<file path="src/rtl/fetch_unit_pkg.sv">
// fetch_unit_pkg: shared processor parameters and fetch FSM state encoding.
package fetch_unit_pkg;

    localparam int DEF_MEM_WIDTH   = 16;
    localparam int DEF_INSTR_WIDTH = 32;
    localparam int DEF_PC_INITIAL  = 0;

    typedef enum logic [1:0] {
        S_IDLE = 2'd0,
        S_LOAD = 2'd1,
        S_RUN  = 2'd2
    } state_e;

endpackage

</file>
<file path="src/rtl/fetch_unit.sv">
// fetch_unit: instruction-fetch stage driving a 1-cycle-latency program memory,
// with host program load, stall, branch redirect and halt.
module fetch_unit
    import fetch_unit_pkg::*;
#(
    parameter int MEM_WIDTH   = DEF_MEM_WIDTH,
    parameter int INSTR_WIDTH = DEF_INSTR_WIDTH,
    parameter int PC_INITIAL  = DEF_PC_INITIAL
) (
    input  logic                   clk,
    input  logic                   rst,
    input  logic                   prog_mode,
    input  logic                   prog_we,
    input  logic [MEM_WIDTH-1:0]   prog_addr,
    input  logic [INSTR_WIDTH-1:0] prog_data,
    input  logic                   start,
    input  logic                   halt,
    input  logic                   stall,
    input  logic                   branch_taken,
    input  logic [MEM_WIDTH-1:0]   branch_target,
    output logic                   mem_we,
    output logic [MEM_WIDTH-1:0]   mem_addr,
    output logic [INSTR_WIDTH-1:0] mem_data_in,
    input  logic [INSTR_WIDTH-1:0] mem_data_out,
    output logic [INSTR_WIDTH-1:0] instr,
    output logic [MEM_WIDTH-1:0]   instr_pc,
    output logic                   instr_valid,
    output logic                   running
);

    localparam logic [MEM_WIDTH-1:0] PC0 = MEM_WIDTH'(PC_INITIAL);

    state_e                 state_q, state_d;
    logic [MEM_WIDTH-1:0]   pc_q, pc_d;
    logic [MEM_WIDTH-1:0]   req_pc_q, req_pc_d;
    logic                   req_valid_q, req_valid_d;
    logic [INSTR_WIDTH-1:0] instr_q, instr_d;
    logic [MEM_WIDTH-1:0]   instr_pc_q, instr_pc_d;
    logic                   instr_valid_q, instr_valid_d;

    logic in_load, in_run, run_stall;

    assign in_load   = state_q == S_LOAD;
    assign in_run    = state_q == S_RUN;
    assign run_stall = in_run && !halt && !branch_taken && stall;

    // A stall re-presents the in-flight address so data_out is still that word next cycle.
    assign mem_addr    = in_load ? prog_addr : run_stall ? req_pc_q : pc_q;
    assign mem_we      = in_load && prog_we && !rst;
    assign mem_data_in = in_load ? prog_data : '0;

    assign instr       = instr_q;
    assign instr_pc    = instr_pc_q;
    assign instr_valid = instr_valid_q;
    assign running     = in_run;

    always_comb begin
        state_d       = state_q;
        pc_d          = pc_q;
        req_pc_d      = req_pc_q;
        req_valid_d   = req_valid_q;
        instr_d       = instr_q;
        instr_pc_d    = instr_pc_q;
        instr_valid_d = instr_valid_q;
        case (state_q)
            S_IDLE: begin
                instr_valid_d = 1'b0;
                if (prog_mode) begin
                    state_d = S_LOAD;
                end else if (start) begin
                    state_d     = S_RUN;
                    pc_d        = PC0;
                    req_valid_d = 1'b0;
                end
            end
            S_LOAD: begin
                instr_valid_d = 1'b0;
                if (!prog_mode) state_d = S_IDLE;
            end
            S_RUN: begin
                if (halt) begin
                    state_d       = S_IDLE;
                    req_valid_d   = 1'b0;
                    instr_valid_d = 1'b0;
                end else if (branch_taken) begin
                    pc_d          = branch_target;
                    req_valid_d   = 1'b0;
                    instr_valid_d = 1'b0;
                end else if (!stall) begin
                    pc_d          = pc_q + MEM_WIDTH'(1);
                    req_pc_d      = pc_q;
                    req_valid_d   = 1'b1;
                    instr_d       = mem_data_out;
                    instr_pc_d    = req_pc_q;
                    instr_valid_d = req_valid_q;
                end
            end
            default: state_d = S_IDLE;
        endcase
    end

    always_ff @(posedge clk) begin
        if (rst) begin
            state_q       <= S_IDLE;
            pc_q          <= PC0;
            req_pc_q      <= '0;
            req_valid_q   <= 1'b0;
            instr_q       <= '0;
            instr_pc_q    <= '0;
            instr_valid_q <= 1'b0;
        end else begin
            state_q       <= state_d;
            pc_q          <= pc_d;
            req_pc_q      <= req_pc_d;
            req_valid_q   <= req_valid_d;
            instr_q       <= instr_d;
            instr_pc_q    <= instr_pc_d;
            instr_valid_q <= instr_valid_d;
        end
    end

endmodule
</file>
<file path="config.mk">
export PLATFORM = ihp-sg13g2
export DESIGN_NAME = fetch_unit
export DESIGN_NICKNAME = d
export VERILOG_FILES = /design/src/rtl/fetch_unit_pkg.sv /design/src/rtl/fetch_unit.sv
export SDC_FILE = /design/constraint.sdc
export NUM_CORES = 1
export LEC_CHECK = 0
export BUFFER_PORTS_ARGS = -buffer_cell sg13g2_buf_1
export CORE_MARGIN = 30
export CORE_UTILIZATION = 54
export DETAILED_ROUTE_END_ITERATION = 6
export GPL_TIMING_DRIVEN = 0
export PLACE_DENSITY = 0.95
export SETUP_SLACK_MARGIN = 0.02
export SYNTH_ARGS = -nofsm -noshare
export SYNTH_HDL_FRONTEND = slang
export SYNTH_SLANG_ARGS = --single-unit
export TNS_END_PERCENT = 5
</file>
<file path="constraint.sdc">
create_clock -name clk -period 3.1 [get_ports clk]
set_input_delay 0.155 -clock clk [delete_from_list [all_inputs] [get_ports clk]]
set_output_delay 0.155 -clock clk [all_outputs]
set_load 0.1 [all_outputs]
</file>
<file path="ihp-sg13g2_excerpts/config.mk">
# From ihp-sg13g2/config.mk (excerpt)
# A value set with ?= is a default, which the design's own settings replace.
export DONT_USE_CELLS += \
sg13g2_lgcp_1 \
sg13g2_sighold \
sg13g2_slgcp_1 \
sg13g2_dfrbp_2
export MIN_ROUTING_LAYER    ?= Metal2
export MAX_ROUTING_LAYER    ?= Metal5
</file>
<file path="ihp-sg13g2_excerpts/tech.lef">
# From ihp-sg13g2/lef/sg13g2_tech.lef (excerpt)
LAYER Metal2
  TYPE ROUTING ;
  DIRECTION VERTICAL ;
  PITCH 0.48 ;
  WIDTH 0.20 ;
END Metal2
LAYER Metal3
  TYPE ROUTING ;
  DIRECTION HORIZONTAL ;
  PITCH 0.42 ;
  WIDTH 0.20 ;
END Metal3
LAYER Metal4
  TYPE ROUTING ;
  DIRECTION VERTICAL ;
  PITCH 0.48 ;
  WIDTH 0.20 ;
END Metal4
LAYER Metal5
  TYPE ROUTING ;
  DIRECTION HORIZONTAL ;
  PITCH 0.42 ;
  WIDTH 0.20 ;
END Metal5
# From ihp-sg13g2/lef/sg13g2_stdcell.lef (excerpt)
SITE CoreSite
  CLASS CORE ;
  SIZE 0.48 BY 3.78 ;
END CoreSite
</file>
<file path="ihp-sg13g2_excerpts/setRC.tcl">
# From ihp-sg13g2/setRC.tcl (excerpt)
# kohm/um and pF/um, for estimates until the routed wires are extracted.
set_layer_rc -layer Metal2 -resistance 2.53519E-03 -capacitance 1.69121E-04
set_layer_rc -layer Metal3 -resistance 1.54329E-03 -capacitance 1.82832E-04
set_layer_rc -layer Metal4 -resistance 6.31424E-04 -capacitance 1.66454E-04
set_layer_rc -layer Metal5 -resistance 6.84051E-04 -capacitance 8.57431E-05
set_wire_rc -signal -resistance 2.07259E-03 -capacitance 1.73072E-04
set_wire_rc -clock -resistance 2.48603E-03 -capacitance 1.44812E-04
</file>
<file path="ihp-sg13g2_excerpts/cells.lib">
/* An excerpt, not the whole library; the values are those that the flow read. Cells: for some kinds
   of gate, the type with the most total area after synthesis of run 1. It also covers part of the
   worst setup path after layout of run 1. Delay tables are given for some arcs of that path, cut to
   the rows and columns near its slews and loads. The other tables are samples, cut to their first
   index points. Other cells, attributes and tables are omitted. */
/* ihp-sg13g2/lib/sg13g2_stdcell_typ_1p20V_25C.lib */
library (sg13g2_stdcell_typ_1p20V_25C) {
  delay_model : table_lookup;
  capacitive_load_unit (1,pf);
  leakage_power_unit : "1pW";
  time_unit : "1ns";
  voltage_unit : "1V";
  input_threshold_pct_fall : 50;
  input_threshold_pct_rise : 50;
  nom_temperature : 25;
  nom_voltage : 1.2;
  output_threshold_pct_fall : 50;
  output_threshold_pct_rise : 50;
  slew_lower_threshold_pct_fall : 20;
  slew_lower_threshold_pct_rise : 20;
  slew_upper_threshold_pct_fall : 80;
  slew_upper_threshold_pct_rise : 80;
  operating_conditions (sg13g2_stdcell_typ_1p20V_25C) {
    process : 1;
    temperature : 25;
    voltage : 1.2;
  }
  power_lut_template (POWER_7x7ds1) {
    variable_1 : input_transition_time;
    variable_2 : total_output_net_capacitance;
  }
  lu_table_template (TIMING_DELAY_7x7ds1) {
    variable_1 : input_net_transition;
    variable_2 : total_output_net_capacitance;
  }
  power_lut_template (passive_POWER_7x1ds1) {
    variable_1 : input_transition_time;
  }
  cell (sg13g2_a21oi_1) {
    area : 9.072;
    cell_leakage_power : 114.477;
    pin (Y) {
      direction : "output";
      function : "!((A1*A2)+B1)";
      max_capacitance : 0.3;
    }
    pin (A1) {
      direction : "input";
      capacitance : 0.00301392;
      rise_capacitance : 0.00298592;
      fall_capacitance : 0.00304192;
    }
    pin (A2) {
      direction : "input";
      capacitance : 0.00304949;
      rise_capacitance : 0.00309582;
      fall_capacitance : 0.00300316;
    }
    pin (B1) {
      direction : "input";
      capacitance : 0.00287829;
      rise_capacitance : 0.0029488;
      fall_capacitance : 0.00280779;
    }
  }
  cell (sg13g2_and2_1) {
    area : 9.072;
    cell_leakage_power : 137.61;
    pin (X) {
      direction : "output";
      function : "(A*B)";
      max_capacitance : 0.3;
    }
    pin (A) {
      direction : "input";
      capacitance : 0.00254256;
      rise_capacitance : 0.00254437;
      fall_capacitance : 0.00254074;
    }
    pin (B) {
      direction : "input";
      capacitance : 0.00253612;
      rise_capacitance : 0.0025895;
      fall_capacitance : 0.00248274;
    }
  }
  cell (sg13g2_buf_2) {
    area : 9.072;
    pin (X) {
      direction : "output";
      function : "A";
      max_capacitance : 0.6;
      timing () {
        related_pin : "A";
        timing_sense : positive_unate;
        timing_type : combinational;
        cell_rise (TIMING_DELAY_7x7ds1) {
          index_1 ("0.0966, 0.174");
          index_2 ("0.001, 0.0468");
          values ( \
            "0.0935084, 0.164723", \
            "0.117733, 0.190429" \
          );
        }
      }
    }
    pin (A) {
      direction : "input";
      capacitance : 0.00261926;
      rise_capacitance : 0.002663;
      fall_capacitance : 0.00257552;
    }
  }
  cell (sg13g2_buf_4) {
    area : 14.5152;
    pin (X) {
      direction : "output";
      function : "A";
      max_capacitance : 1.2;
      timing () {
        related_pin : "A";
        timing_sense : positive_unate;
        timing_type : combinational;
        cell_fall (TIMING_DELAY_7x7ds1) {
          index_1 ("0.0186, 0.0966, 0.174");
          index_2 ("0.001, 0.0936, 0.156");
          values ( \
            "0.0624446, 0.126646, 0.162059", \
            "0.0998451, 0.165055, 0.200625", \
            "0.124525, 0.191821, 0.227359" \
          );
        }
      }
    }
    pin (A) {
      direction : "input";
      capacitance : 0.00370215;
      rise_capacitance : 0.0038592;
      fall_capacitance : 0.00354511;
    }
  }
  cell (sg13g2_dfrbpq_1) {
    area : 48.9888;
    cell_leakage_power : 510.516;
    pin (Q) {
      direction : "output";
      function : "IQ";
      max_capacitance : 0.3;
      timing () {
        related_pin : "CLK";
        timing_sense : non_unate;
        timing_type : rising_edge;
        cell_rise (TIMING_DELAY_7x7ds1) {
          index_1 ("0.0186, 0.0966");
          index_2 ("0.0234, 0.039, 0.0648");
          values ( \
            "0.221556, 0.264872, 0.336742", \
            "0.259702, 0.303134, 0.374646" \
          );
        }
      }
    }
    pin (CLK) {
      direction : "input";
      capacitance : 0.00276968;
      rise_capacitance : 0.00296935;
      fall_capacitance : 0.00253673;
      internal_power () {
        rise_power (passive_POWER_7x1ds1) {
          index_1 ("0.0186, 0.0966, 0.174");
          values ( \
            "0.0110468, 0.0106605, 0.0106869" \
          );
        }
      }
    }
    pin (D) {
      direction : "input";
      capacitance : 0.00141962;
      rise_capacitance : 0.00140953;
      fall_capacitance : 0.00142972;
    }
    pin (RESET_B) {
      direction : "input";
      capacitance : 0.00508666;
      rise_capacitance : 0.00509659;
      fall_capacitance : 0.00507838;
    }
    ff (IQ,IQN) {
      clear : "RESET_B'";
      clocked_on : "CLK";
      next_state : "D";
    }
  }
  cell (sg13g2_mux2_1) {
    area : 18.144;
    cell_leakage_power : 246.339;
    pin (X) {
      direction : "output";
      function : "(!S*A0)+(S*A1)";
      max_capacitance : 0.3;
      timing () {
        related_pin : "A0";
        timing_sense : positive_unate;
        timing_type : combinational;
        cell_fall (TIMING_DELAY_7x7ds1) {
          index_1 ("0.0186, 0.0966");
          index_2 ("0.001, 0.0234");
          values ( \
            "0.0971854, 0.171616", \
            "0.128783, 0.204304" \
          );
        }
      }
    }
    pin (A0) {
      direction : "input";
      capacitance : 0.00278055;
      rise_capacitance : 0.00282301;
      fall_capacitance : 0.00273808;
    }
    pin (A1) {
      direction : "input";
      capacitance : 0.00288461;
      rise_capacitance : 0.0029269;
      fall_capacitance : 0.00284232;
    }
    pin (S) {
      direction : "input";
      capacitance : 0.00505031;
      rise_capacitance : 0.00509659;
      fall_capacitance : 0.00500403;
    }
  }
  cell (sg13g2_nand2_1) {
    area : 7.2576;
    cell_leakage_power : 81.2456;
    pin (Y) {
      direction : "output";
      function : "!(A*B)";
      max_capacitance : 0.3;
      internal_power () {
        related_pin : "B";
        rise_power (POWER_7x7ds1) {
          index_1 ("0.0186, 0.0966, 0.174");
          index_2 ("0.001, 0.0234, 0.039");
          values ( \
            "0.00191815, 0.00206323, 0.00203896", \
            "0.00176814, 0.00192937, 0.00193448", \
            "0.00188254, 0.00186873, 0.00190522" \
          );
        }
      }
    }
    pin (A) {
      direction : "input";
      capacitance : 0.00288593;
      rise_capacitance : 0.00292764;
      fall_capacitance : 0.00284422;
    }
    pin (B) {
      direction : "input";
      capacitance : 0.00297812;
      rise_capacitance : 0.00309603;
      fall_capacitance : 0.0028602;
    }
  }
  cell (sg13g2_nand2b_1) {
    area : 9.072;
    pin (Y) {
      direction : "output";
      function : "!(!A_N*B)";
      max_capacitance : 0.3;
      timing () {
        related_pin : "B";
        timing_sense : negative_unate;
        timing_type : combinational;
        cell_fall (TIMING_DELAY_7x7ds1) {
          index_1 ("0.0186, 0.0966, 0.174");
          index_2 ("0.001, 0.0234");
          values ( \
            "0.0378554, 0.132506", \
            "0.0611691, 0.167966", \
            "0.0754259, 0.198831" \
          );
        }
      }
    }
    pin (A_N) {
      direction : "input";
      capacitance : 0.00224218;
      rise_capacitance : 0.0022721;
      fall_capacitance : 0.00221226;
    }
    pin (B) {
      direction : "input";
      capacitance : 0.00302537;
      rise_capacitance : 0.00314371;
      fall_capacitance : 0.00290704;
    }
  }
  cell (sg13g2_nor3_2) {
    area : 16.3296;
    pin (Y) {
      direction : "output";
      function : "!(A+B+C)";
      max_capacitance : 0.6;
      timing () {
        related_pin : "B";
        timing_sense : negative_unate;
        timing_type : combinational;
        cell_rise (TIMING_DELAY_7x7ds1) {
          index_1 ("0.0186, 0.0966");
          index_2 ("0.001, 0.0468");
          values ( \
            "0.0646975, 0.269395", \
            "0.0892436, 0.298488" \
          );
        }
      }
    }
    pin (A) {
      direction : "input";
      capacitance : 0.00575969;
      rise_capacitance : 0.00569391;
      fall_capacitance : 0.00582547;
    }
    pin (B) {
      direction : "input";
      capacitance : 0.0057518;
      rise_capacitance : 0.00575015;
      fall_capacitance : 0.00575344;
    }
    pin (C) {
      direction : "input";
      capacitance : 0.00557185;
      rise_capacitance : 0.00574315;
      fall_capacitance : 0.00540054;
    }
  }
}
</file>
# Yosys cells after proc, flatten, opt, wreduce, memory -nomap -nowiden
# Cells that the tools add are included.
[word_totals] register_bits=84 input_bits=104 out_inout_bits=99 elab_cells=62
[classes] add_sub_neg=1 n_eq_ne=10 n_mux=24 bitwise=3 n_reduce_logical=17
[ops] operator="$mux 16" count=7
[ops] operator="$mux 32" count=1
[ops] operator="$pmux 16 s2" count=1
[ops] operator="$add 16x1->16 const B" count=1
[ops] operator="$ne 2x2->1 const B" count=5
[ops] operator="$mux 1" count=8
[ops] operator="$mux 2" count=4
[ops] operator="$reduce_and 4->1" count=2
[ops] operator="$ne 3x3->1 const B" count=2
[ops] operator="$pmux 2 s3" count=1
[ops] operator="$logic_and 1x1->1" count=5
[ops] operator="$reduce_and 5->1" count=1
[ops] operator="$ne 4x4->1 const B" count=1
[ops] operator="$pmux 1 s2" count=2
[ops] operator="$reduce_bool 2->1" count=2
[ops] operator="$logic_not 1->1" count=3
[ops] operator="$not 1->1" count=3
[ops] operator="$reduce_and 3->1" count=1
[ops] operator="$eq 2x1->1 const B" count=1
[ops] operator="$eq 2x2->1 const B" count=1
[ops] operator="$logic_not 2->1" count=1
[ops] operator="$reduce_and 2->1" count=1
[ops] operator="$reduce_or 2->1" count=1

# Logic depth before layout (Yosys ltp)
# Gate-level depths: netlist of run 1.
[depth] word_depth=6 mapped_depth=9 ltp_nobuf=6

# Worst setup path after synthesis of run 1
# No wires, ideal clock.
[synth_path] path_kind="flip-flop to output port" startpoint="register state_q[1]" endpoint="output port mem_addr[15]" t_arrival_ns=1.444 required_time_ns=2.945 path_slack_ns=1.501 stages_incl_launch_ff=7 n_path_buf=2 cell_sequence="dfrbpq_1 > nand2b_1 > buf_4 > nor3_2 > buf_2 > a21oi_1 > o21ai_1"
[synth_via] elab_chain_len=6 elab_cells_between_ends=7 classes_between="eq/ne (2); mux (2); reduce/logical (3)"
[synth_lines] item="from (decl)" line_no="fetch_unit.sv:33" text="state_e state_q, state_d;"
[synth_lines] item="from (signal assigned)" line_no="fetch_unit.sv:112" text="state_q <= state_d;"
[synth_lines] item="$eq 2x2->1" line_no="fetch_unit.sv:44" text="assign in_run = state_q == S_RUN;"
[synth_lines] item="$logic_and 1x1->1 (3 in a row)" line_no="fetch_unit.sv:45" text="assign run_stall = in_run && !halt && !branch_taken && stall;"
[synth_lines] item="$mux 16" line_no="fetch_unit.sv:48" text="assign mem_addr = in_load ? prog_addr : run_stall ? req_pc_q : pc_q;"
[synth_lines] item="$mux 16 *" line_no="fetch_unit.sv:48"
[synth_lines] item="to (decl)" line_no="fetch_unit.sv:22" text="output logic [MEM_WIDTH-1:0] mem_addr,"
# Every way passes the cells marked *; elsewhere a longest branch is shown, timed or not.

# Worst setup path in the final report of run 1
[layout_path] startpoint="register state_q[1]" endpoint="output port mem_addr[11]"
# The elaborated chain is that of the path after synthesis.

# Cells and area after synthesis of run 1, for the excerpt's cell types
[synth_cell_usage] lib_cell="dfrbpq_1" count=84 total_area_um2=4115.1
[synth_cell_usage] lib_cell="nand2_1" count=142 total_area_um2=1030.6
[synth_cell_usage] lib_cell="a21oi_1" count=75 total_area_um2=680.4
[synth_cell_usage] lib_cell="mux2_1" count=27 total_area_um2=489.9
[synth_cell_usage] lib_cell="and2_1" count=36 total_area_um2=326.6
[synth_cell_usage] lib_cell="buf_2" count=14 total_area_um2=127.0
[synth_cell_usage] lib_cell="buf_4" count=7 total_area_um2=101.6
[synth_cell_usage] lib_cell="nand2b_1" count=5 total_area_um2=45.4
[synth_cell_usage] lib_cell="nor3_2" count=1 total_area_um2=16.3
[synth_cell_usage] lib_cell="other types (22)" count=150 total_area_um2=1404.1
[synth_cell_usage] lib_cell="all cells" count=541 total_area_um2=8336.9

# Slew, load and delay along the final worst setup path of run 1
# Loads are pin plus wire capacitance. Wire resistance can move a delay away from a plain table lookup.
[layout_path_start] path_kind="flip-flop to output port" launch_clk_at_ns=0.3384
[layout_path_arcs] lib_cell="dfrbpq_1" pins="CLK -> Q" edge_in_out="rise -> rise" input_wire_delay_ns=0.0000 input_slew_ns=0.0336 fanout=6 load_cap_pF=0.0274 cell_delay_ns=0.2397 t_out_ns=0.5781
[layout_path_arcs] lib_cell="nand2b_1" pins="B -> Y" edge_in_out="rise -> fall" input_wire_delay_ns=0.0005 input_slew_ns=0.1169 fanout=1 load_cap_pF=0.0049 cell_delay_ns=0.0842 t_out_ns=0.6627
[layout_path_arcs] lib_cell="buf_4" pins="A -> X" edge_in_out="fall -> fall" input_wire_delay_ns=0.0000 input_slew_ns=0.0510 fanout=6 load_cap_pF=0.0305 cell_delay_ns=0.0984 t_out_ns=0.7612
[layout_path_arcs] lib_cell="nor3_2" pins="B -> Y" edge_in_out="fall -> rise" input_wire_delay_ns=0.0004 input_slew_ns=0.0376 fanout=3 load_cap_pF=0.0197 cell_delay_ns=0.1547 t_out_ns=0.9162
[layout_path_arcs] lib_cell="buf_2" pins="A -> X" edge_in_out="rise -> rise" input_wire_delay_ns=0.0003 input_slew_ns=0.1582 fanout=3 load_cap_pF=0.0274 cell_delay_ns=0.1542 t_out_ns=1.0707
[layout_path_arcs] lib_cell="buf_1" pins="A -> X" edge_in_out="rise -> rise" input_wire_delay_ns=0.0002 input_slew_ns=0.0684 fanout=8 load_cap_pF=0.0727 cell_delay_ns=0.2738 t_out_ns=1.3447
[layout_path_arcs] lib_cell="mux2_1" pins="S -> X" edge_in_out="rise -> fall" input_wire_delay_ns=0.0012 input_slew_ns=0.2993 fanout=1 load_cap_pF=0.0073 cell_delay_ns=0.2364 t_out_ns=1.5824
[layout_path_arcs] lib_cell="mux2_1" pins="A0 -> X" edge_in_out="fall -> fall" input_wire_delay_ns=0.0001 input_slew_ns=0.0462 fanout=1 load_cap_pF=0.0044 cell_delay_ns=0.1199 t_out_ns=1.7024
[layout_path_arcs] lib_cell="buf_1" pins="A -> X" edge_in_out="fall -> fall" input_wire_delay_ns=0.0000 input_slew_ns=0.0388 fanout=1 load_cap_pF=0.1080 cell_delay_ns=0.3028 t_out_ns=2.0052
[layout_path_end] t_arrival_ns=2.0081 required_time_ns=2.9450 path_slack_ns=0.9369

==> metrics.csv, run 1 <==
stage;metric;value;unit
run_status;status;complete, but fails checks;
run_status;failing checks;max-fanout violations;
timing;Tmin final;2.16;ns
clock_network;H-tree levels;4;
power_and_ir_drop;Total Power;2.45;mW
yosys;Synth Instances;541;
timing;clock skew;0.0167;ns
clock_network;total CTS buffers;17;
timing;period utilisation layout;0.698;
job;number of max-cap violations;0;
yosys;Synth area leader;dfrbpq_1;
drt;Avg WL per Cell;27.4;um
worst_setup_path;CP endpoint kind;output pin;
floorplan;Rows;32;
floorplan;Die H;184;um
clock_network;root buffer cell;buf_4;
final_layout;area growth from synthesis to final layout;39.8;%
place;Port Buf Inserts;200;
drt;Pre-antenna DRT Iters;4;
timing;Slew Viols, Final;0;
floorplan;Starting Density;0.557;
drt;post-route ant nets;0;
yosys;Yosys reg bits;84;
worst_setup_path;worst reg-to-reg setup slack;1.49;ns
power_and_ir_drop;maximum VDD drop;3.72;mV
final_layout;layout cell share with drive strength beyond 1;0.0488;
yosys;post-synthesis sequential area ratio;0.494;
timing;Hold Slack;0.0245;ns
worst_setup_path;CP max FO;8;
floorplan;Die ar.;33900;sq um
yosys;area of the mapped netlist;8340;sq um
final_layout;Antenna Cells;0;
timing;fmax;462;MHz
floorplan;IO Pins;203;
global_route;first-pass GRT wire length;36300;um
place;placed cell count;859;
clock_network;post_cts resized;0;
min_path;worst hold path type;input port to flip-flop;
yosys;Synth top area share;0.494;
timing;Max-slew headroom;0.817;
timing;# setup viols final;0;
yosys;Avg Cell Area, Syn;15.4;sq um
final_layout;post-route cell area;11700;sq um
floorplan;Tap Count;0;
worst_setup_path;Worst EP arrival;2.01;ns
clock_network;CTS tree;built;
clock_network;Setup Fix Bufs, Post-CTS;0;
timing;Final TNS setup;0;ns
global_route;GR Overflow Total;0;
place;detailed placer's ending HPWL;20400;um
timing;RSZ-0062 raised after global routing;false;
drt;via count;4948;
global_route;gr usage total;0.0968;
floorplan;die width;184;um
power_and_ir_drop;Pwr Density;210;nW/um^2
floorplan;Core Box Area;15000;sq um
timing;max-fanout violation count;1;
clock_network;Hold-fix buffers, CTS;32;
global_route;largest net degree at the start of global routing;17;
yosys;top post-synthesis cells by area;dfrbpq_1 (49%), nand2_1 (12%), a21oi_1 (8.2%);
final_layout;most common cell after layout, fill and taps aside;buf_1;
drt;drt drc;0;
global_route;vias in the first global route;4897;
timing;Worst-Margin Slew;0.459;ns
worst_setup_path;type of origin of the critical path;flip-flop;
yosys;Yosys cell types;31;
yosys;Top FF cell, synth;dfrbpq_1;
worst_setup_path;CP required;2.94;ns
final_layout;most frequent cells in the layout;buf_1 (262), nand2_1 (142), dfrbpq_1 (84), tiehi (84), a21oi_1 (75);
yosys;Synth warnings;1;
global_route;initial antenna violation count;0;
clock_network;clk slew on worst S/H paths;0.03;ns
worst_setup_path;CP Class;flip-flop to output pin;
place;dpl cell area;10600;sq um
clock_network;clock sinks;84;
timing;Final Hold Vio Count;0;
drt;Via density;5.37;
clock_network;clk buf depth;2;
power_and_ir_drop;Lkg Pwr;276;nW
drt;WL final;25200;um
place;Placer Congestion;0.622;
clock_network;latest clock arrival within the worst-skew pair;0.34;ns
final_layout;Final nets;1016;
final_layout;non-filler cells, final;922;
drt;Starting DRT DRC Count;277;
final_layout;FILL cells;654;
[flip-flops by register name, indices dropped and copies added (netlist names)]
name         flops
instr           32
instr_pc        16
pc_q            16
req_pc_q        16
state_q          2
instr_valid      1
req_valid_q      1
[cell usage after synthesis (all sizes together), types with 7 or more instances]
library cell,number
a22oi,7
and2,36
nand4,7
nand2,142
a21oi,76
nand3,13
buf,50
o21ai,21
inv,9
mux2,27
nor3,7
dfrbpq,84
nor2,25
[layout make-up]
class,count,area (sq um),share of cell area
clock buffers,17,392,0.0336
tie cells,84,610,0.0523
flip-flops and latches,84,4120,0.353
plain buffers,50,472,0.0405
clock inverters,12,65.3,0.00560
multi-input cells,397,3690,0.317
inverters,9,50.8,0.00436
repair buffers,269,2260,0.194
[cell families after synthesis]
kind of cell / Yosys count / synth area share
buf+inv: 59 / 0.0627
xor+xnor: 3 / 0.00522
flops: 84 / 0.494
mux: 27 / 0.0588
other cells: 1 / 0.000871
compound gates: 111 / 0.127
simple gates: 256 / 0.252
[stage by stage]
stage	setup WS (ns)	utilization
floorplan	1.50	-
global placement	1.56	0.694
detailed placement	1.30	0.711
CTS	0.946	0.776
global route	0.788	0.778
finish	0.937	0.778
[power by group]
group	switching, mW	internal, mW
registers	0.00364	1.47
logic	0.193	0.0866
clock network	0.291	0.401
[worst paths after layout]
path                                   startpoint  cells past startpoint      endpoint
worst max register to register         state_q[0]                     11   instr_pc[8]
worst min register to register          instr[13]                      2     instr[13]
worst min-delay path            branch_target[13]                      3      pc_q[13]
worst max-delay path                   state_q[1]                      8  mem_addr[11]
[worst max-delay path: stages (launching register included)]
cell and delay [ns]:
dfrbpq_1 0.24, nand2b_1 0.08, buf_4 0.10, nor3_2 0.15
buf_2 0.15, buf_1 0.27, mux2_1 0.24, mux2_1 0.12
buf_1 0.30
[routing by layer]
metal | vias to the layer above | track usage | routed length, um
Metal1 | 2539 | - | -
Metal2 | 2221 | 0.229 | 11900
Metal3 | 184 | 0.162 | 12100
Metal4 | 4 | 0.00392 | 1150
Metal5 | - | 0 | 9
(Power assumes the default switching activity.)
==> inputs of run 2 (changes only) <==
--- a/config.mk
+++ b/config.mk
@@ -7,10 +7,10 @@
 export LEC_CHECK = 0
 export BUFFER_PORTS_ARGS = -buffer_cell sg13g2_buf_1
 export CORE_MARGIN = 30
-export CORE_UTILIZATION = 54
+export CORE_UTILIZATION = 50
 export DETAILED_ROUTE_END_ITERATION = 6
 export GPL_TIMING_DRIVEN = 0
-export PLACE_DENSITY = 0.95
+export PLACE_DENSITY = 0.89
 export SETUP_SLACK_MARGIN = 0.02
 export SYNTH_ARGS = -nofsm -noshare
 export SYNTH_HDL_FRONTEND = slang
==> constraint.sdc (replaced) <==
create_clock -name clk -period 2 [get_ports clk]
set_input_delay 0.1 -clock clk [delete_from_list [all_inputs] [get_ports clk]]
set_output_delay 0.1 -clock clk [all_outputs]
set_load 0.1 [all_outputs]
==> run 2 against run 1 <==
- sequential power increased by 55%
- critical path depth did not move
- critical path type unchanged
- largest cell class unchanged
- the flow still finishes with violations (max-fanout violations)
- utilization is 6.2 points lower
- cell area increased by 1.6%
- wire length increased by 1.8%
==> metrics.csv, run 2 (same netlist as run 1, synthesis figures left out) <==
stage;metric;value;unit;change
drt;Pre-antenna DRT Iters;5;;+1
drt;drt drc;0;;unchanged
worst_setup_path;slowest library cell on the worst path;dfrbpq_1;;
global_route;largest net degree at the start of global routing;17;;unchanged
timing;max-fanout violation count;1;;unchanged
clock_network;CTS tree;built;;
job;number of max-cap violations;0;;unchanged
worst_setup_path;CP endpoint kind;output pin;;
timing;Final Hold Vio Count;0;;unchanged
run_status;status;complete, but fails checks;;
floorplan;Starting Density;0.504;;-0.0523
clock_network;root buffer cell;buf_4;;
timing;Hold Slack;0.0188;ns;-0.00577 ns
timing;period utilisation layout;0.928;;
drt;WL Metal2;12700;um;+6.5%
global_route;vias in the first global route;4933;;+0.74%
worst_setup_path;CP bufs+invs;4;;unchanged
final_layout;layout cell share with drive strength beyond 1;0.0688;;+0.0200
power_and_ir_drop;maximum VDD drop;4.57;mV;+23%
clock_network;clk buf depth;2;;unchanged
worst_setup_path;CP Class;flip-flop to output pin;;
global_route;initial antenna violation count;0;;unchanged
drt;Metal4 wire len;889;um;-23%
clock_network;H-tree levels;4;;unchanged
final_layout;area growth from synthesis to final layout;42.1;%;
power_and_ir_drop;Pwr Density;323;nW/um^2;+54%
floorplan;die width;189;um;+2.6%
final_layout;max reg flops;32;;unchanged
run_status;failing checks;max-fanout violations;;
global_route;GR Overflow Total;0;;unchanged
timing;clock skew;0.00424;ns;-0.0125 ns
worst_setup_path;CP max FO;8;;unchanged
timing;Worst-Margin Slew;0.456;ns;-0.00284 ns
timing;fmax;539;MHz;
final_layout;most frequent cells in the layout;buf_1 (243), nand2_1 (142), dfrbpq_1 (84), tiehi (84), a21oi_1 (75);;
place;Placer Congestion;0.645;;+3.8%
global_route;gr usage total;0.0942;;-0.00265
worst_setup_path;CP required;1.90;ns;-1.04 ns
floorplan;Core Box Area;16500;sq um;+10%
min_path;worst hold path type;input port to flip-flop;;
final_layout;Final nets;1024;;+0.79%
clock_network;clk slew on worst S/H paths;0.04;ns;about the same
drt;Starting DRT DRC Count;280;;+1.1%
clock_network;total CTS buffers;17;;unchanged
worst_setup_path;crit-path cells;nand2b_1 > buf_4 > nor3_2 > buf_2 > buf_2 > mux2_1 > mux2_1 > buf_2;;
drt;via count;5022;;+1.5%
timing;Max-slew headroom;0.818;;+0.00113
timing;Tmin final;1.86;ns;
drt;WL final;25700;um;+1.8%
timing;RSZ-0062 raised after global routing;false;;
worst_setup_path;CP top delay family;buffers and inverters;;
place;detailed placer's ending HPWL;20500;um;+0.46%
final_layout;FILL cells;774;;+18%
final_layout;Antenna Cells;0;;unchanged
clock_network;clock sinks;84;;unchanged
power_and_ir_drop;Lkg Pwr;365;nW;+32%
clock_network;latest clock arrival within the worst-skew pair;0.34;ns;about the same
floorplan;Rows;34;;+6.3%
timing;# setup viols final;0;;unchanged
worst_setup_path;Max stage delay on crit path;0.23;ns;-0.07 ns
worst_setup_path;Worst path most repeated cell;buf_2;;
final_layout;Core Util, Final;0.716;;-0.0618
drt;post-route ant nets;0;;unchanged
worst_setup_path;Worst EP arrival;1.76;ns;-0.25 ns
timing;Final TNS setup;0;ns;unchanged
floorplan;Die H;189;um;+2.6%
floorplan;Tap Count;0;;unchanged
place;Port Buf Inserts;200;;unchanged
drt;Metal3 WL post-DR;12100;um;-0.36%
global_route;first-pass GRT wire length;37300;um;+2.6%
floorplan;Die ar.;35800;sq um;+5.4%
final_layout;most common cell after layout, fill and taps aside;buf_1;;
worst_setup_path;type of origin of the critical path;flip-flop;;
drt;Via density;5.40;;+0.62%
drt;Avg WL per Cell;27.6;um;+0.95%
floorplan;IO Pins;203;;unchanged
timing;Slew Viols, Final;0;;unchanged
## run 2: power breakdown
group | switching (mW) | total, mW | internal, mW
clock | 0.459 | 1.08 | 0.621
sequential | 0.00530 | 2.29 | 2.28
combinational | 0.304 | 0.452 | 0.148
## run 2: area by class of cell
cell class	instances	area [sq um]	area share
sequential	84	4120	0.347
multi-input combinational	397	3690	0.312
timing repair buffer	277	2450	0.207
tie	84	610	0.0515
buffer	50	472	0.0398
clock buffer	17	392	0.0331
clock inverter	12	65.3	0.00551
inverter	9	50.8	0.00429
## run 2: per-layer routing
layer | share of wire | GRT usage
Metal5 | 0 | 0
Metal4 | 0.035 | 0.000740
Metal3 | 0.47 | 0.158
Metal2 | 0.50 | 0.225
## run 2: final timing paths
check	startpoint	to	slack, ns	cells after the start
setup / recovery	state_q[1]	mem_addr[2]	0.14	8
hold reg to reg	instr[26]	instr[26]	0.30	2
setup reg to reg	state_q[0]	instr[4]	0.35	11
hold / removal	branch_target[4]	pc_q[4]	0.02	3
## run 2: repair_timing
item | 4_1_cts | 5_1_grt
hold endpoints to repair | 42 | 0
hold buffers | 42 | 0
gates cloned | 0 | 0
setup buffers | 0 | 0
endpoints found under the setup margin | 12 | 12
gates resized for setup | 13 | 10
## run 2: worst register-to-register path, delay by kind of cell, from the launching register on
kind                   cells  stage delay (ns)
AND/OR/NAND/NOR            3             0.25
AO/OA/AOI/OAI              1             0.10
flip-flops                 1             0.22
buffers and inverters      7             0.97
## run 2: through the flow
step | power, mW | cell area, sq um | std cells | worst slack [ns]
2_1_floorplan | 2.59 | 8940 | 624 | 0.456
3_3_place_gp | 2.68 | 10400 | 824 | 0.513
3_5_place_dp | 2.70 | 10600 | 859 | 0.290
4_1_cts | 3.83 | 11800 | 930 | 0.0322
5_1_grt | 3.93 | 11800 | 930 | 0.0213
6_report | 3.82 | 11800 | 930 | 0.144
==> inputs of run 3 (changes only) <==
--- a/config.mk
+++ b/config.mk
@@ -9,8 +9,7 @@
 export CORE_MARGIN = 30
 export CORE_UTILIZATION = 50
 export DETAILED_ROUTE_END_ITERATION = 6
-export GPL_TIMING_DRIVEN = 0
-export PLACE_DENSITY = 0.89
+export PLACE_DENSITY = 0.82
 export SETUP_SLACK_MARGIN = 0.02
 export SYNTH_ARGS = -nofsm -noshare
 export SYNTH_HDL_FRONTEND = slang
==> run 3 against run 2 <==
- the flow still finishes with violations (max-fanout violations)
- clock skew shrank 0.00074 ns
- cell count shrank 3.0%
- register-to-register slack gained 0.13 ns
- sequential share of layout area grew 0.50 points
- via count shrank 3.9%
- worst setup slack gained 0.016 ns
- worst hold slack gained 0.0045 ns
- utilization shrank 1.0 points
- highest routed layer unchanged
==> metrics.csv, run 3 (same netlist as run 1, synthesis figures left out) <==
stage;metric;value;unit;change
timing;# setup viols final;0;;unchanged
drt;Starting DRT DRC Count;253;;-9.6%
global_route;vias in the first global route;4839;;-1.9%
clock_network;clock sinks;84;;unchanged
timing;period utilisation layout;0.920;;-0.00778
timing;clock skew;0.00350;ns;-0.000744 ns
global_route;gr usage total;0.0887;;-0.00547
clock_network;H-tree levels;4;;unchanged
floorplan;Die H;189;um;unchanged
worst_setup_path;CP endpoint kind;output pin;;
worst_setup_path;Reg2Reg Launch Point;state_q[1];;
final_layout;layout cell share with drive strength beyond 1;0.0588;;-0.0101
global_route;largest net degree at the start of global routing;17;;unchanged
job;number of max-cap violations;0;;unchanged
floorplan;Starting Density;0.504;;unchanged
floorplan;Core Box Area;16500;sq um;unchanged
final_layout;multi-input logic area;3690;sq um;unchanged
floorplan;Die ar.;35800;sq um;unchanged
timing;Worst-Margin Slew;0.471;ns;+0.0154 ns
power_and_ir_drop;total net switching power;0.751;mW;-2.2%
power_and_ir_drop;sequential power share;0.602;;+0.003
final_layout;max reg flops;32;;unchanged
power_and_ir_drop;Lkg Pwr;382;nW;+4.6%
power_and_ir_drop;Comb power frac;0.117;;about the same
drt;post-route ant nets;0;;unchanged
timing;Final TNS setup;0;ns;unchanged
power_and_ir_drop;Pwr Density;326;nW/um^2;+1.0%
place;placed cell count;831;;-3.3%
worst_setup_path;crit path from;state_q[0];;
worst_setup_path;CP required;1.90;ns;about the same
min_path;hold_sp;branch_target[8];;
final_layout;FF/Latch Area;4120;sq um;unchanged
drt;Metal3 WL post-DR;11500;um;-5.0%
worst_setup_path;CP max FO;8;;unchanged
floorplan;Rows;34;;unchanged
power_and_ir_drop;maximum VDD drop;6.72;mV;+47%
place;detailed placer's ending HPWL;19600;um;-4.0%
clock_network;CTS tree;built;;
power_and_ir_drop;Int Pwr;3.06;mW;about the same
drt;WL Metal2;11700;um;-8.0%
drt;Avg WL per Cell;26.7;um;-3.3%
drt;via count;4828;;-3.9%
global_route;initial antenna violation count;0;;unchanged
clock_network;latest clock arrival within the worst-skew pair;0.33;ns;about the same
clock_network;clk slew on worst S/H paths;0.04;ns;about the same
power_and_ir_drop;Clock power frac;0.281;;-0.002
drt;Via density;5.35;;-0.88%
drt;Metal4 wire len;933;um;+4.9%
clock_network;post_cts resized;0;;-13
timing;max-fanout violation count;1;;unchanged
floorplan;Tap Count;0;;unchanged
timing;fmax;543;MHz;+0.84%
place;Port Buf Inserts;202;;+1.0%
clock_network;total CTS buffers;17;;unchanged
final_layout;Antenna Cells;0;;unchanged
timing;Final Hold Vio Count;0;;unchanged
worst_setup_path;Worst EP arrival;1.74;ns;-0.02 ns
worst_setup_path;CP Class;flip-flop to output pin;;
timing;RSZ-0062 raised after global routing;false;;
floorplan;die width;189;um;unchanged
timing;Hold Slack;0.0232;ns;+0.00446 ns
run_status;failing checks;max-fanout violations;;
drt;drt drc;0;;unchanged
floorplan;IO Pins;203;;unchanged
timing;Max-slew headroom;0.812;;-0.00613
final_layout;FILL cells;756;;-2.3%
final_layout;area growth from synthesis to final layout;40.1;%;
clock_network;root buffer cell;buf_4;;
clock_network;clk buf depth;2;;unchanged
place;Placer Congestion;0.646;;+0.12%
global_route;GR Overflow Total;0;;unchanged
drt;WL final;24100;um;-6.2%
worst_setup_path;type of origin of the critical path;flip-flop;;
final_layout;non-filler cells, final;902;;-3.0%
min_path;worst hold path type;input port to flip-flop;;
timing;Tmin final;1.84;ns;-0.0156 ns
final_layout;most frequent cells in the layout;buf_1 (227), nand2_1 (142), dfrbpq_1 (84), tiehi (84), a21oi_1 (75);;
final_layout;Final nets;996;;-2.7%
power_and_ir_drop;switch share;0.197;;-0.00367
drt;Pre-antenna DRT Iters;4;;-1
timing;Slew Viols, Final;0;;unchanged
run_status;status;complete, but fails checks;;
final_layout;most common cell after layout, fill and taps aside;buf_1;;
global_route;first-pass GRT wire length;35700;um;-4.2%
-- run 3: cell types whose count changed in the layout (fill, tap and decap cells not counted) --
cell,delta
buf_4,-4
dlygate4sd3_1,-1
buf_1,-16
buf_2,-13
buf_8,+6
-- run 3: layout make-up --
class                   instances  area share
inverters                       9     0.00435
repair buffers                299       0.236
flip-flops and latches         84       0.352
clock buffers                  17      0.0336
tie cells                      84      0.0522
multi-input cells             397       0.316
clock inverters                12     0.00559
-- run 3: path summary, 6_finish.rpt --
path / cells past startpoint / endpoint / slack [ns]
min: 3 / pc_q[8] / 0.02
max reg2reg: 7 / instr[1] / 0.48
max: 5 / mem_data_in[17] / 0.16
min reg2reg: 2 / instr_pc[5] / 0.29
-- run 3: critical path, stage by stage, from the launching register on --
cell	delay, ns
dfrbpq_1	0.21
nor2b_1	0.39
buf_8	0.19
buf_1	0.14
and2_1	0.11
buf_1	0.36
-- run 3: power by group through the flow --
stage               clock network (mW)  registers [mW]  logic (mW)
global route                      1.15            2.29       0.471
CTS                               1.10            2.29       0.438
detailed placement                   0            2.31       0.389
global placement                     0            2.31       0.382
finish                            1.07            2.29       0.446
floorplan                            0            2.32       0.262
-- run 3: metal layers --
layer   vias to the layer above  track usage  share of wire
Metal2                     2189        0.211           0.49
Metal1                     2497            -              -
Metal3                      142        0.148           0.48
Metal5                        -            0              0
Metal4                        0      0.00296          0.039
-- run 3: repair_timing --
action	CTS	global route
endpoints found under the hold margin	40	1
hold buffers	40	1
setup endpoints to repair	0	9
setup buffers	0	1
-- run 3: metrics by stage --
stage,utilization,instance area [sq um],setup slack (ns),power [mW]
finish,0.706,11700,0.159,3.81
CTS,0.704,11600,0.0342,3.82
global route,0.706,11700,0.0472,3.91
detailed placement,0.637,10500,0.393,2.70
global placement,0.637,10500,0.440,2.70
floorplan,-,8940,0.456,2.59
